==> config.mk <==
export PLATFORM = ihp-sg13g2
export DESIGN_NAME = sr_cmd_gen
export DESIGN_NICKNAME = d
export VERILOG_FILES = /design/src/rtl/sr_cmd_pkg.sv /design/src/rtl/sr_debounce.sv /design/src/rtl/sr_cmd_gen.sv
export SDC_FILE = /design/constraint.sdc
export NUM_CORES = 1
export LEC_CHECK = 0
export BUFFER_PORTS_ARGS = -buffer_cell sg13g2_buf_2
export CORE_AREA = 20 20 83 86
export DETAILED_ROUTE_END_ITERATION = 6
export DIE_AREA = 0 0 103 106
export SLEW_MARGIN = 30
export SYNTH_ARGS = -nofsm -noshare
export SYNTH_HDL_FRONTEND = slang
export SYNTH_HIERARCHICAL = 1
export SYNTH_SLANG_ARGS = --single-unit
==> constraint.sdc <==
create_clock -name clk -period 1 [get_ports clk]
set_input_delay 0.1 -clock clk [delete_from_list [all_inputs] [get_ports clk]]
set_output_delay 0.1 -clock clk [all_outputs]
set_load 0.02 [all_outputs]
==> src/rtl/sr_cmd_pkg.sv <==
`default_nettype none
// ============================================================================
// Module   : sr_cmd_pkg
// Purpose  : Shared types and constants for the SR command generator.
// Contents : deb_state_e         - per-channel debounce FSM state
//            SR_CMD_DEBOUNCE_DEF - default debounce length in cycles
//            SR_CMD_CONFLICT_MAX - saturation value of the conflict counter
// Revision : 1.0 - initial release
// ============================================================================
package sr_cmd_pkg;

  typedef enum logic [1:0] {
    LOW      = 2'd0,
    RISE_CHK = 2'd1,
    HIGH     = 2'd2,
    FALL_CHK = 2'd3
  } deb_state_e;

  localparam int         SR_CMD_DEBOUNCE_DEF = 4;
  localparam logic [7:0] SR_CMD_CONFLICT_MAX = 8'd255;

endpackage : sr_cmd_pkg
`default_nettype wire

==> src/rtl/sr_debounce.sv <==
`default_nettype none
// ============================================================================
// Module   : sr_debounce
// Purpose  : One request channel: 2-flop synchroniser, debounce FSM with a
//            run-length counter, and rising-edge detection of the filtered
//            level.
// Ports    : clk    in  clock
//            rst_n  in  asynchronous active-low reset
//            din    in  raw asynchronous request line
//            level  out filtered level (1 in HIGH / FALL_CHK)
//            rise   out one-cycle pulse, valid in the cycle whose closing edge
//                       moves the FSM into HIGH
// Revision : 1.0 - initial release
// ============================================================================
module sr_debounce
  import sr_cmd_pkg::*;
#(
  parameter int DEBOUNCE_CYCLES = SR_CMD_DEBOUNCE_DEF,
  parameter int CNT_W           = $clog2(DEBOUNCE_CYCLES + 1)
) (
  input  logic clk,
  input  logic rst_n,
  input  logic din,
  output logic level,
  output logic rise
);

  localparam logic [CNT_W-1:0] c_target = CNT_W'(DEBOUNCE_CYCLES);

  logic             r_sync1;
  logic             r_sync2;
  deb_state_e       r_state;
  deb_state_e       w_state_nxt;
  logic [CNT_W-1:0] r_cnt;
  logic [CNT_W-1:0] w_cnt_nxt;
  logic [CNT_W-1:0] w_cnt_inc;
  logic             w_rise;

  always_ff @(posedge clk or negedge rst_n) begin
    if (!rst_n) begin
      r_sync1 <= 1'b0;
      r_sync2 <= 1'b0;
      r_state <= LOW;
      r_cnt   <= '0;
    end else begin
      r_sync1 <= din;
      r_sync2 <= r_sync1;
      r_state <= w_state_nxt;
      r_cnt   <= w_cnt_nxt;
    end
  end

  // The rise is Mealy: it is asserted during the cycle that completes the
  // count so the output register in the top captures it on that same edge.
  always_comb begin
    w_state_nxt = r_state;
    w_cnt_nxt   = r_cnt;
    w_rise      = 1'b0;
    w_cnt_inc   = r_cnt + CNT_W'(1);
    unique case (r_state)
      LOW: begin
        if (r_sync2) begin
          if (DEBOUNCE_CYCLES == 1) begin
            w_state_nxt = HIGH;
            w_cnt_nxt   = '0;
            w_rise      = 1'b1;
          end else begin
            w_state_nxt = RISE_CHK;
            w_cnt_nxt   = CNT_W'(1);
          end
        end
      end
      RISE_CHK: begin
        if (r_sync2) begin
          if (w_cnt_inc == c_target) begin
            w_state_nxt = HIGH;
            w_cnt_nxt   = '0;
            w_rise      = 1'b1;
          end else begin
            w_cnt_nxt = w_cnt_inc;
          end
        end else begin
          // Glitch: level fell back before acceptance, restart from scratch.
          w_state_nxt = LOW;
          w_cnt_nxt   = '0;
        end
      end
      HIGH: begin
        if (!r_sync2) begin
          if (DEBOUNCE_CYCLES == 1) begin
            w_state_nxt = LOW;
            w_cnt_nxt   = '0;
          end else begin
            w_state_nxt = FALL_CHK;
            w_cnt_nxt   = CNT_W'(1);
          end
        end
      end
      FALL_CHK: begin
        if (!r_sync2) begin
          if (w_cnt_inc == c_target) begin
            w_state_nxt = LOW;
            w_cnt_nxt   = '0;
          end else begin
            w_cnt_nxt = w_cnt_inc;
          end
        end else begin
          w_state_nxt = HIGH;
          w_cnt_nxt   = '0;
        end
      end
      default: begin
        w_state_nxt = LOW;
        w_cnt_nxt   = '0;
      end
    endcase
  end

  assign level = (r_state == HIGH) || (r_state == FALL_CHK);
  assign rise  = w_rise;

endmodule : sr_debounce
`default_nettype wire

==> src/rtl/sr_cmd_gen.sv <==
`default_nettype none
// ============================================================================
// Module   : sr_cmd_gen
// Purpose  : Turns two raw, bouncy set/clear request lines into clean
//            one-cycle s / r pulses for an SR flip-flop. Coincident rises are
//            dropped and flagged on conflict, so {s,r} is never 2'b11.
// Ports    : clk          in  clock
//            rst_n        in  asynchronous active-low reset
//            set_req      in  raw set request
//            clr_req      in  raw clear request
//            s            out one-cycle set pulse
//            r            out one-cycle reset pulse
//            conflict     out one-cycle pulse on coincident rises
//            conflict_cnt out saturating count of conflict pulses
// Macro    : SR_CMD_CONFLICT_CNT_EN - when defined, conflict_cnt counts and
//            saturates at 255; otherwise it is tied to zero.
// Revision : 1.0 - initial release
// ============================================================================
module sr_cmd_gen
  import sr_cmd_pkg::*;
#(
  parameter int DEBOUNCE_CYCLES = SR_CMD_DEBOUNCE_DEF,
  parameter int CNT_W           = $clog2(DEBOUNCE_CYCLES + 1)
) (
  input  logic       clk,
  input  logic       rst_n,
  input  logic       set_req,
  input  logic       clr_req,
  output logic       s,
  output logic       r,
  output logic       conflict,
  output logic [7:0] conflict_cnt
);

  logic w_set_level;
  logic w_set_rise;
  logic w_clr_level;
  logic w_clr_rise;
  logic w_both;

  sr_debounce #(
    .DEBOUNCE_CYCLES (DEBOUNCE_CYCLES),
    .CNT_W           (CNT_W)
  ) u_set_deb (
    .clk   (clk),
    .rst_n (rst_n),
    .din   (set_req),
    .level (w_set_level),
    .rise  (w_set_rise)
  );

  sr_debounce #(
    .DEBOUNCE_CYCLES (DEBOUNCE_CYCLES),
    .CNT_W           (CNT_W)
  ) u_clr_deb (
    .clk   (clk),
    .rst_n (rst_n),
    .din   (clr_req),
    .level (w_clr_level),
    .rise  (w_clr_rise)
  );

  assign w_both = w_set_rise & w_clr_rise;

  always_ff @(posedge clk or negedge rst_n) begin
    if (!rst_n) begin
      s        <= 1'b0;
      r        <= 1'b0;
      conflict <= 1'b0;
    end else begin
      s        <= w_set_rise & ~w_clr_rise;
      r        <= w_clr_rise & ~w_set_rise;
      conflict <= w_both;
    end
  end

`ifdef SR_CMD_CONFLICT_CNT_EN
  logic [7:0] r_conflict_cnt;

  always_ff @(posedge clk or negedge rst_n) begin
    if (!rst_n) begin
      r_conflict_cnt <= 8'd0;
    end else if (w_both && (r_conflict_cnt != SR_CMD_CONFLICT_MAX)) begin
      r_conflict_cnt <= r_conflict_cnt + 8'd1;
    end
  end

  assign conflict_cnt = r_conflict_cnt;
`else
  assign conflict_cnt = 8'd0;
`endif

  // A rise must always leave its channel in the filtered-high level.
  a_set_rise_level : assert property (@(posedge clk) disable iff (!rst_n)
    w_set_rise |=> w_set_level);
  a_clr_rise_level : assert property (@(posedge clk) disable iff (!rst_n)
    w_clr_rise |=> w_clr_level);

endmodule : sr_cmd_gen
`default_nettype wire

* Word-level counts from Yosys, hierarchy flattened
Index checks and enable logic that the tools add are counted.
** Word-level totals
- Bits in registers :: 17
- Bits in latches :: 0
- Output and inout bits :: 11
- Memories kept :: 0
- Memory bits (writable) :: 0
- Memory bits (read-only) :: 0
- Input bits :: 4
- Word-level logic and storage cells :: 72
** Cells by class
- Eq/ne operators :: 16
- Bitwise operators :: 5
- Div/mod/pow operators :: 0
- Magnitude comparators :: 0
- $add $sub $neg :: 2
- Reduce and logical (&&, ||, !) cells :: 6
- Multiplexer cells :: 32
- $mul :: 0
- Shifts and indexed selects :: 0
** Operators with widths (number)
- two-way mux 3 bit :: 10
- two-way mux 2 bit :: 12
- one-hot mux 3 bit (4 select lines) :: 2
- one-hot mux 2 bit (4 select lines) :: 2
- == test 2 bit, second input constant :: 4
- AND reduction 4 bit :: 2
- adder 3 x 1 -> 3 bit, second input constant :: 2
- == test 3 bit, second input constant :: 2
- two-way mux 1 bit :: 6
- != test 3 x 1 -> 1 bit, second input constant :: 2
- != test 3 bit, second input constant :: 2
- == test 2 x 1 -> 1 bit, second input constant :: 2
- logical NOT 2 bit :: 2
- != test 2 x 1 -> 1 bit, second input constant :: 2
- != test 2 bit, second input constant :: 2
- AND reduction 2 bit :: 2
- AND 1 bit :: 3
- NOT 1 bit :: 2

* Logic depth before layout (Yosys ltp)
Gate-level depths: netlist (run 1).
- Word-level depth :: 7
- Depth in mapped cells :: 4
- Mapped depth without buffers :: 4

* Cells and area by module
Netlist (run 1), hierarchy kept.
** By module, submodules not included
- sr_debounce :: instances 2, sequential area each 342.9 um^2, area each 518.9 um^2, cells each 24
- sr_cmd_gen :: instances 1, sequential area each 147.0 um^2, area each 239.5 um^2, cells each 15

* Worst setup path before layout (run 1)
OpenSTA, ideal clock, no wires.
- Path type :: register -> register
- From :: reg u_set_deb.r_state[0]
- To :: reg s
- Arrival :: 0.571 ns
- Period minus slack after synthesis :: 0.691 ns
- Stages on the path, launching flop included :: 4
- Setup time :: 0.120 ns
- Data required time :: 0.880 ns
- Path buffers :: 0
- Path slack :: 0.309 ns
- Path through :: dfrbpq_1 > and4_1 > and2_1 > nor2b_1
** On the way
- Longest elaborated chain between the ends :: 3
** Ends and longest elaborated chain
- start, declared :: line sr_debounce.sv:32 : deb_state_e r_state;
- start signal, assigned :: line sr_debounce.sv:48 : r_state <= w_state_nxt;
- == test 2 x 1 -> 1 bit :: line sr_debounce.sv:60 : unique case (r_state)
- two-way mux 1 bit :: line sr_debounce.sv:60
- net w_set_rise :: line sr_cmd_gen.sv:36 : logic w_set_rise;
- AND 1 bit :: line sr_cmd_gen.sv:71 : s <= w_set_rise & ~w_clr_rise;
- end signal, assigned :: line sr_cmd_gen.sv:71
- end, declared :: line sr_cmd_gen.sv:29 : output logic s,
The timed path passes the listed nets, and every way through them passes these cells.
A chain may end at the register's enable or synchronous reset.

* Worst setup path after layout (run 1)
- From :: reg u_clr_deb.r_state[1]
- To :: reg u_clr_deb.r_cnt[1]
** On the way
- Longest elaborated chain between the ends :: 3
- Elaborated cells between the ends (all ways) :: 8
- Those cells by class :: 5 x eq/ne; 1 x mux; 2 x reduce/logical
** Ends and longest elaborated chain
- start, declared :: line sr_debounce.sv:32
- start signal, assigned :: line sr_debounce.sv:48
- == test 2 bit or logical NOT 2 bit (tied branches)
- != test 2 bit (no source line) or != test 2 x 1 -> 1 bit (tied branches)
- AND reduction 2 bit (no source line)
- end signal, assigned :: line sr_debounce.sv:49 : r_cnt <= w_cnt_nxt;
- end, declared :: line sr_debounce.sv:34 : logic [CNT_W-1:0] r_cnt;
Several ways; a longest one is shown, not always the timed one.

==> impl_metrics.json, run 1 <==
{
  "status": "finished, final reports clean",
  "timing.final.crit_share_pct": 80.41,
  "final_cell_mix": "dfrbpq_1 (17), buf_2 (11), tielo (8)",
  "holdCritPathClass": "in -> async",
  "viasPerCell": 5.213,
  "ios": 15,
  "p_sw_share_pct": 21.75,
  "drv_fanout": 0,
  "ys_ff_latch": 17,
  "clock_skew_ns": 0.001921,
  "max-slew-margin-rel_pct": 90.20,
  "die_h_um": 106,
  "grt_pass1_wl_um": 2786,
  "dr.pass1.iters": 4,
  "cts.sinks": 17,
  "nWellTaps": 0,
  "synthToLayoutAreaGrowth_pct": 12.22,
  "seqPwrFrac_pct": 68.6,
  "reg2reg_depth": 3,
  "syn_avg_cell_area_um2": 20.28,
  "antenna_left": 0,
  "period_minus_slack_ns": 0.8041,
  "tightest_slew_ns": 0.2456,
  "vias": 417,
  "cts_buffers": 5,
  "post_drt_wl_per_cell_um": 20.90,
  "finalSetupTns_ns": 0,
  "routed_wl_um": 1672,
  "pwr-share-comb_pct": 17.2,
  "yosysUniqueCellTypes": 16,
  "initial_utilization_pct": 33.85,
  "cts_max_path_buffers": 2,
  "clkPwrFrac_pct": 14.2,
  "grt_usage_pct": 2.505,
  "crit_path_max_incr_delay_ns": 0.23,
  "cp.arrival_ns": 0.84,
  "drcViolationCount": 0,
  "clkTransAtPathRegs_ns": 0.05,
  "crit_fanout": 6,
  "drv_cap": 0,
  "power_density_nw_per_um2": 1253,
  "port_buffers": 6,
  "reg2reg_slack_ns": 0.20,
  "grt_max_degree": 8,
  "drtIter0Drc": 29,
  "r2r_start": "u_clr_deb/r_state[1]",
  "critPathLaunchType": "flip-flop",
  "hpwl_um": 1244,
  "fp-row-count": 16,
  "setup_viol": 0,
  "hold_viol_final": 0,
  "grt_remaining_overflow": 0,
  "post-cts-setup-buffers": 0,
  "tritoncts": "built",
  "timing.rr.end": "u_clr_deb/r_cnt[1]",
  "finalMaxSlewViolations": 0,
  "path_cells": "xor2_1 > nand3_1 > o21ai_1",
  "die-width_um": 103,
  "root_buffer": "buf_2",
  "syn_inst": 63,
  "crit_slowest_cell": "xor2_1",
  "ir_worst_vdd_mv": 4.527,
  "synth-seq-area-share_pct": 65.20,
  "drive_gt1_share_pct": 18.75,
  "critPathCaptureType": "flip-flop",
  "dpl_worst_slack_ns": 0.2104,
  "final_common_cell": "dfrbpq_1",
  "leakagePower_nw": 150.6,
  "fin_ws_ns": 0.1959,
  "nets": 83,
  "required_ns": 1.04,
  "rsz0062_at_grt": "false",
  "clk_latency_ns": 0.18,
  "p_sw_mw": 0.3906,
  "grt_pass1_vias": 472,
  "synth_area_um2": 1277,
  "internal-power_mw": 1.406,
  "die_area_um2": 10920,
  "antennaDiodeCount": 0,
  "gp_congestion": 0.4730,
  "coreArea_um2": 3774,
  "ys_warn_count": 5,
  "fmax_ghz": 1.244,
  "htreeDepth": 2,
  "crit_type": "reg -> reg",
  "antenna_found_initial": 0
}
-- worst max-delay path, delay by kind of cell (launching register included) --
kind | cells | cell delay [ns]
xor gates and xnor gates | 1 | 0.23
DFF | 1 | 0.22
and+or+nand+nor | 1 | 0.14
AOI/OAI and AO/OA | 1 | 0.08
-- worst max-delay path by stage --
stage,startpoint,to,slack (ns),cells past startpoint
finish,u_clr_deb/r_state[1],u_clr_deb/r_cnt[1],0.20,3
global route,u_clr_deb/r_state[1],u_clr_deb/r_cnt[1],0.1,3
CTS,u_clr_deb/r_state[1],u_clr_deb/r_cnt[1],0.20,3
detailed placement,u_clr_deb/r_state[1],u_clr_deb/r_cnt[1],0.21,3
global placement,u_set_deb/r_state[0],s,0.24,3
floorplan,u_set_deb/r_state[0],s,0.31,3
-- area by class of cell --
class | count | area [um2]
fill | 242 | 2341
sequential | 17 | 832.8
multi-input combinational | 35 | 368.3
timing repair buffer | 10 | 101.6
tie | 8 | 58.06
clock buffer | 5 | 45.36
clock inverter | 3 | 16.33
inverter | 2 | 10.89
-- cell families (layout without fill, tap and decap cells) --
logic type / Yosys count / count (layout) / share of synthesized area [%]
xor gates and xnor gates: 4 / 4 / 4.545
other: 1 / 8 / 0.5682
and+or+nand+nor: 23 / 23 / 16.90
muxes: 2 / 2 / 3.125
buffers and inverters: 10 / 20 / 5.398
DFF: 17 / 17 / 65.20
AOI/OAI and AO/OA: 6 / 6 / 4.261
-- state kept, by name (all words and copies together), names as in the netlist --
name               count
u_set_deb/r_state      2
u_clr_deb/r_state      2
u_clr_deb/r_sync1      1
u_clr_deb/r_cnt        3
conflict               1
s                      1
u_set_deb/r_sync2      1
u_set_deb/r_cnt        3
u_set_deb/r_sync1      1
u_clr_deb/r_sync2      1
r                      1
-- layer usage --
layer | wire, um | GRT usage [%]
Metal2 | 868 | 6.069
Metal5 | 0 | 0
Metal4 | 36 | 0
Metal3 | 766 | 4.213
-- metrics by stage --
stage	utilization (%)	hold slack [ns]	instance area [um2]	power (mW)	std cells
2_1_floorplan	-	0.1322	1328	1.472	70
3_3_place_gp	35.48	0.1845	1339	1.524	70
3_5_place_dp	35.48	0.1842	1339	1.548	70
4_1_cts	37.98	0.1185	1433	1.805	80
5_1_grt	37.98	0.1041	1433	1.900	80
6_report	37.98	0.1213	1433	1.796	80
-- Yosys cell counts --
cell type | n | area share [%]
o21ai_1 | 2 | 1.4
tielo | 1 | 0.57
nand2_1 | 2 | 1.1
xor2_1 | 4 | 4.5
inv_1 | 2 | 0.85
a21oi_1 | 4 | 2.8
and4_1 | 2 | 2.3
nor2b_1 | 6 | 4.3
buf_1 | 8 | 4.5
mux2_2 | 2 | 3.1
nand3_1 | 4 | 2.8
or2_2 | 2 | 1.7
nand2b_1 | 2 | 1.4
and2_1 | 3 | 2.1
dfrbpq_1 | 17 | 65
nor2_1 | 2 | 1.1
-- what timing repair did --
action	4_1_cts	5_1_grt
resized for setup	0	0
hold buffers	2	0
hold endpoints to repair	2	0
-- power by group through the flow --
| stage | Clock (mW) | Sequential (mW) | Combinational, mW |
|---|---|---|---|
| after CTS | 0.267 | 1.23 | 0.308 |
| after floorplan | 0 | 1.22 | 0.251 |
| after detailed placement | 0 | 1.24 | 0.303 |
| after global routing | 0.301 | 1.25 | 0.348 |
| final | 0.255 | 1.23 | 0.309 |
| after global placement | 0 | 1.23 | 0.290 |
Note: power is estimated with default switching activity, not from simulation.
==> run 2, diff against run 1 <==
clock period = 0.8 ns   (was 1 ns; I/O delays follow)
==> run 2 against run 1 <==
Clock power is 27% higher. Cell count rose by 7.5%. Utilization grew 1.6 points. Via count grew 6.0%. Final area is 4.3% higher. Worst setup slack worse by 0.16 ns. Clock skew is 0.0038 ns higher. Sequential share of layout area shrank 2.0 points. Non-clock buffer count grew 6. Largest cell class unchanged. Highest routed layer is now Metal3.
==> impl_metrics.json, run 2 (same netlist as run 1, synthesis figures left out) <==
{
  "dr.pass1.iters": 3,
  "drtIter0Drc": 19,
  "finalSetupTns_ns": 0,
  "placedCellCount": 73,
  "holdCritPathClass": "in -> async",
  "htreeDepth": 2,
  "ios": 15,
  "use_metal3_pct": 4.147,
  "status": "finished, final reports clean",
  "viasPerCell": 5.140,
  "nets": 89,
  "grt_pass1_vias": 472,
  "cp.arrival_ns": 0.83,
  "rsz0062_at_grt": "true",
  "max-slew-margin-rel_pct": 95.92,
  "reg2reg_depth": 3,
  "grt_remaining_overflow": 0,
  "drive_gt1_share_pct": 27.91,
  "post_drt_wl_per_cell_um": 20.14,
  "fmax_ghz": 1.301,
  "use_metal2_pct": 6.299,
  "fin_hold_ws_ns": 0.09785,
  "tightest_slew_ns": 0.1022,
  "port_buffers": 6,
  "clk_latency_ns": 0.18,
  "period_minus_slack_ns": 0.7689,
  "hold_viol_final": 0,
  "required_ns": 0.86,
  "antennaDiodeCount": 0,
  "antenna_found_initial": 0,
  "grt-busiest-layer": "Metal2",
  "ir_worst_vdd_mv": 9.692,
  "critPathLaunchType": "flip-flop",
  "fill_cells": 250,
  "dpl_worst_slack_ns": 0.02487,
  "tritoncts": "built",
  "cts_buffers": 5,
  "critPathCaptureType": "flip-flop",
  "antenna_left": 0,
  "nWellTaps": 0,
  "clock_skew_ns": 0.005748,
  "drcViolationCount": 0,
  "timing.final.crit_share_pct": 96.11,
  "coreArea_um2": 3774,
  "die_h_um": 106,
  "grt_max_degree": 8,
  "vias": 442,
  "reg.largest.list": "u_clr_deb/r_cnt: 3 flops, u_set_deb/r_cnt: 3 flops",
  "grtUsagemetal4_pct": 0,
  "finalMaxSlewViolations": 0,
  "hpwl_um": 1191,
  "routed_wl_um": 1732,
  "grt_usage_pct": 2.533,
  "fp-row-count": 16,
  "leakagePower_nw": 146.8,
  "root_buffer": "buf_2",
  "final_cell_mix": "buf_2 (15), dfrbpq_1 (14), tielo (8)",
  "final_cell_count_no_fill": 86,
  "power_density_nw_per_um2": 1560,
  "cts.sinks": 17,
  "final_util_pct": 39.62,
  "drv_cap": 0,
  "setup_viol": 0,
  "crit_fanout": 6,
  "synthToLayoutAreaGrowth_pct": 17.05,
  "die-width_um": 103,
  "crit_type": "reg -> reg",
  "grt_pass1_wl_um": 2844,
  "gp_congestion": 0.4729,
  "initial_utilization_pct": 33.85,
  "final_common_cell": "buf_2",
  "die_area_um2": 10920,
  "fin_ws_ns": 0.03115,
  "clkTransAtPathRegs_ns": 0.06,
  "drv_fanout": 0,
  "cts_max_path_buffers": 2
}
run 2: cell count changes in the layout (fill, tap and decap cells not counted):
| cell | change |
|---|---|
| and4_1 | -1 |
| dfrbpq_2 | +3 |
| and4_2 | +1 |
| buf_1 | +2 |
| nor2b_1 | -1 |
| dfrbpq_1 | -3 |
| buf_2 | +4 |
| nor2b_2 | +1 |
run 2: per-layer routing:
layer	vias up	wire (um)
Metal5	-	0
Metal4	0	0
Metal3	0	819
Metal2	196	913
Metal1	246	-
run 2: through the flow:
stage               area (um2)  power [mW]
CTS                       1459       2.286
finish                    1495       2.332
global route              1495       2.458
detailed placement        1364       1.958
global placement          1364       1.938
floorplan                 1328       1.840
run 2: layout make-up:
| type | count | area, um2 | share of cell area, % |
|---|---|---|---|
| clock inverters | 3 | 16.33 | 1.092 |
| multi-input cells | 35 | 373.8 | 25.00 |
| repair buffers | 16 | 152.4 | 10.19 |
| tie cells | 8 | 58.06 | 3.883 |
| flip-flops and latches | 17 | 838.3 | 56.07 |
| clock buffers | 5 | 45.36 | 3.034 |
| inverters | 2 | 10.89 | 0.7282 |
run 2: final timing paths:
kind | start | endpoint | slack, ns
min | rst_n | u_clr_deb/r_cnt[1] | 0.1
max in group asynchronous | rst_n | s | 0.52
max | u_set_deb/r_state[0] | s | 0.03
min in group clk | u_clr_deb/r_sync1 | u_clr_deb/r_sync2 | 0.20
min reg2reg | u_clr_deb/r_sync1 | u_clr_deb/r_sync2 | 0.20
max reg2reg | u_set_deb/r_state[0] | s | 0.03
run 2: power by group:
part	switching (mW)	total [mW]	internal, mW
Combinational	0.225	0.498	0.273
Clock	0.188	0.323	0.135
Sequential	0.0919	1.51	1.42
run 2: critical path: stages, from the launching register on:
cell	delay, ns
dfrbpq_2	0.22
and4_2	0.21
and2_1	0.11
nor2b_2	0.10
run 2: repair_timing:
action                                  in CTS  in global routing
pin swaps                                    1                  4
hold endpoints to repair                     2                  0
endpoints found under the setup margin       1                  7
hold buffers                                 2                  0
resized for setup                            0                  5
setup buffers                                0                  3
==> run 3, diff against run 2 <==
PLACE_DENSITY = 0.59   (was unset)
SLEW_MARGIN = 15   (was 30)
==> run 3 against run 2 <==
Utilization rose by 0.48 points. Global-route usage unchanged. Sequential cell count stayed put. Combinational power is 12% higher. Largest power group unchanged. Highest routed layer is now Metal4.
==> impl_metrics.json, run 3 (same netlist as run 1, synthesis figures left out) <==
{
  "status": "finished, final reports clean",
  "setup_viol": 0,
  "nets": 92,
  "drive_gt1_share_pct": 25.84,
  "antenna_left": 0,
  "cp.arrival_ns": 0.83,
  "initial_utilization_pct": 33.85,
  "p_total_mw": 2.365,
  "hold_viol_final": 0,
  "critPathLaunchType": "flip-flop",
  "port_buffers": 6,
  "wl_metal3_um": 883,
  "seqPwrFrac_pct": 62.9,
  "p_sw_share_pct": 22.11,
  "cts.sinks": 17,
  "coreArea_um2": 3774,
  "cts_buffers": 5,
  "grt_pass1_vias": 510,
  "antenna_found_initial": 0,
  "final_common_cell": "buf_2",
  "fin_hold_ws_ns": 0.07004,
  "vias": 458,
  "fmax_ghz": 1.293,
  "reg.largest.list": "u_clr_deb/r_cnt: 3 flops, u_set_deb/r_cnt: 3 flops",
  "gp_congestion": 0.5204,
  "grt_remaining_overflow": 0,
  "leakagePower_nw": 149.0,
  "crit_fanout": 4,
  "grt_pass1_wl_um": 2930,
  "clk_latency_ns": 0.18,
  "pwr-share-comb_pct": 23.6,
  "drv_fanout": 0,
  "nWellTaps": 0,
  "holdCritPathClass": "in -> async",
  "ir_worst_vdd_mv": 6.270,
  "period_minus_slack_ns": 0.7733,
  "timing.final.crit_share_pct": 96.67,
  "dpl-instance-area_um2": 1379,
  "clock_skew_ns": 0.004511,
  "drv_cap": 0,
  "p_sw_mw": 0.5229,
  "finalMaxSlewViolations": 0,
  "fp-row-count": 16,
  "crit_path_max_incr_delay_ns": 0.21,
  "regArea_um2": 838.3,
  "die_area_um2": 10920,
  "stdcell_area_um2": 1513,
  "htreeDepth": 2,
  "wl_metal4_um": 10,
  "die-width_um": 103,
  "tightest_slew_ns": 0.1618,
  "drtIter0Drc": 17,
  "tritoncts": "built",
  "max-slew-margin-rel_pct": 93.55,
  "dr.pass1.iters": 4,
  "critPathCaptureType": "flip-flop",
  "antennaDiodeCount": 0,
  "placedCellCount": 75,
  "viasPerCell": 5.146,
  "clkPwrFrac_pct": 13.5,
  "hpwl_um": 1287,
  "fill_cells": 231,
  "wl_metal2_um": 866,
  "rsz0062_at_grt": "true",
  "drcViolationCount": 0,
  "post_drt_wl_per_cell_um": 19.78,
  "die_h_um": 106,
  "grt_max_degree": 9,
  "root_buffer": "buf_2",
  "final_cell_mix": "buf_2 (15), dfrbpq_1 (14), tielo (8)",
  "ios": 15,
  "crit_type": "reg -> reg",
  "required_ns": 0.86,
  "routed_wl_um": 1760,
  "power_density_nw_per_um2": 1563,
  "clkTransAtPathRegs_ns": 0.06,
  "path_cells": "xor2_1 > buf_2 > nand3_1 > o21ai_1",
  "grt_usage_pct": 2.533,
  "final_cell_count_no_fill": 89,
  "synthToLayoutAreaGrowth_pct": 18.47,
  "multi_input_area_um2": 370.1,
  "crit_slowest_cell": "dfrbpq_2",
  "cts_max_path_buffers": 2,
  "internal-power_mw": 1.842
}
## run 3: cell count changes in the layout (fill, tap and decap cells not counted)
cell,change
buf_1,+3
nor2b_2,-1
nor2b_1,+1
## run 3: layer usage
| metal | up-vias | track usage (%) | share of wire, % |
|---|---|---|---|
| Metal1 | 252 | - | - |
| Metal2 | 200 | 6.023 | 49 |
| Metal3 | 6 | 4.345 | 50 |
| Metal4 | 0 | 0 | 0.57 |
| Metal5 | - | 0 | 0 |
## run 3: final timing paths
check	from	to	slack [ns]	depth (start not counted)
max in group asynchronous	rst_n	conflict	0.54	2
worst max register to register	u_clr_deb/r_state[1]	u_clr_deb/r_cnt[1]	0.03	4
worst max-delay path	u_clr_deb/r_state[1]	u_clr_deb/r_cnt[1]	0.03	4
worst min-delay path	rst_n	u_set_deb/r_state[1]	0.07	1
worst min register to register	u_clr_deb/r_sync1	u_clr_deb/r_sync2	0.20	0
min in group clk	u_clr_deb/r_sync1	u_clr_deb/r_sync2	0.20	0
## run 3: timing repair
| action | in CTS | in global routing |
|---|---|---|
| endpoints found under the setup margin | 1 | 6 |
| hold buffers | 2 | 0 |
| setup buffers | 2 | 2 |
| cloned | 0 | 0 |
| pin swaps | 1 | 3 |
| endpoints found under the hold margin | 2 | 0 |
| gates resized for setup | 0 | 4 |
## run 3: area by class of cell
cell class,instances,area share (%)
sequential,17,55.40
multi-input combinational,35,24.46
timing repair buffer,19,11.51
tie,8,3.837
clock buffer,5,2.998
clock inverter,3,1.079
inverter,2,0.7194
## run 3: power by group through the flow
stage                     Clock (mW)  Sequential, mW  Combinational, mW
final                          0.319            1.49              0.557
after global routing           0.366            1.50              0.623
after CTS                      0.334            1.48              0.520
after detailed placement           0            1.50              0.485
after global placement             0            1.49              0.461
after floorplan                    0            1.53              0.314
## run 3: critical path, delay by kind of cell (launching register included)
| family | cells | cell delay (ns) |
|---|---|---|
| flops | 1 | 0.21 |
| xor+xnor | 1 | 0.18 |
| buf+inv | 1 | 0.13 |
| simple gates | 1 | 0.08 |
| compound gates | 1 | 0.05 |
## run 3: through the flow
step	setup slack [ns]	utilization [%]	TNS, ns
final	0.02665	40.10	0
after global routing	-0.02377	40.10	-0.04497
after CTS	0.002274	39.47	0
after detailed placement	0.02257	36.54	0
after global placement	0.04561	36.54	0
after floorplan	0.1089	-	0
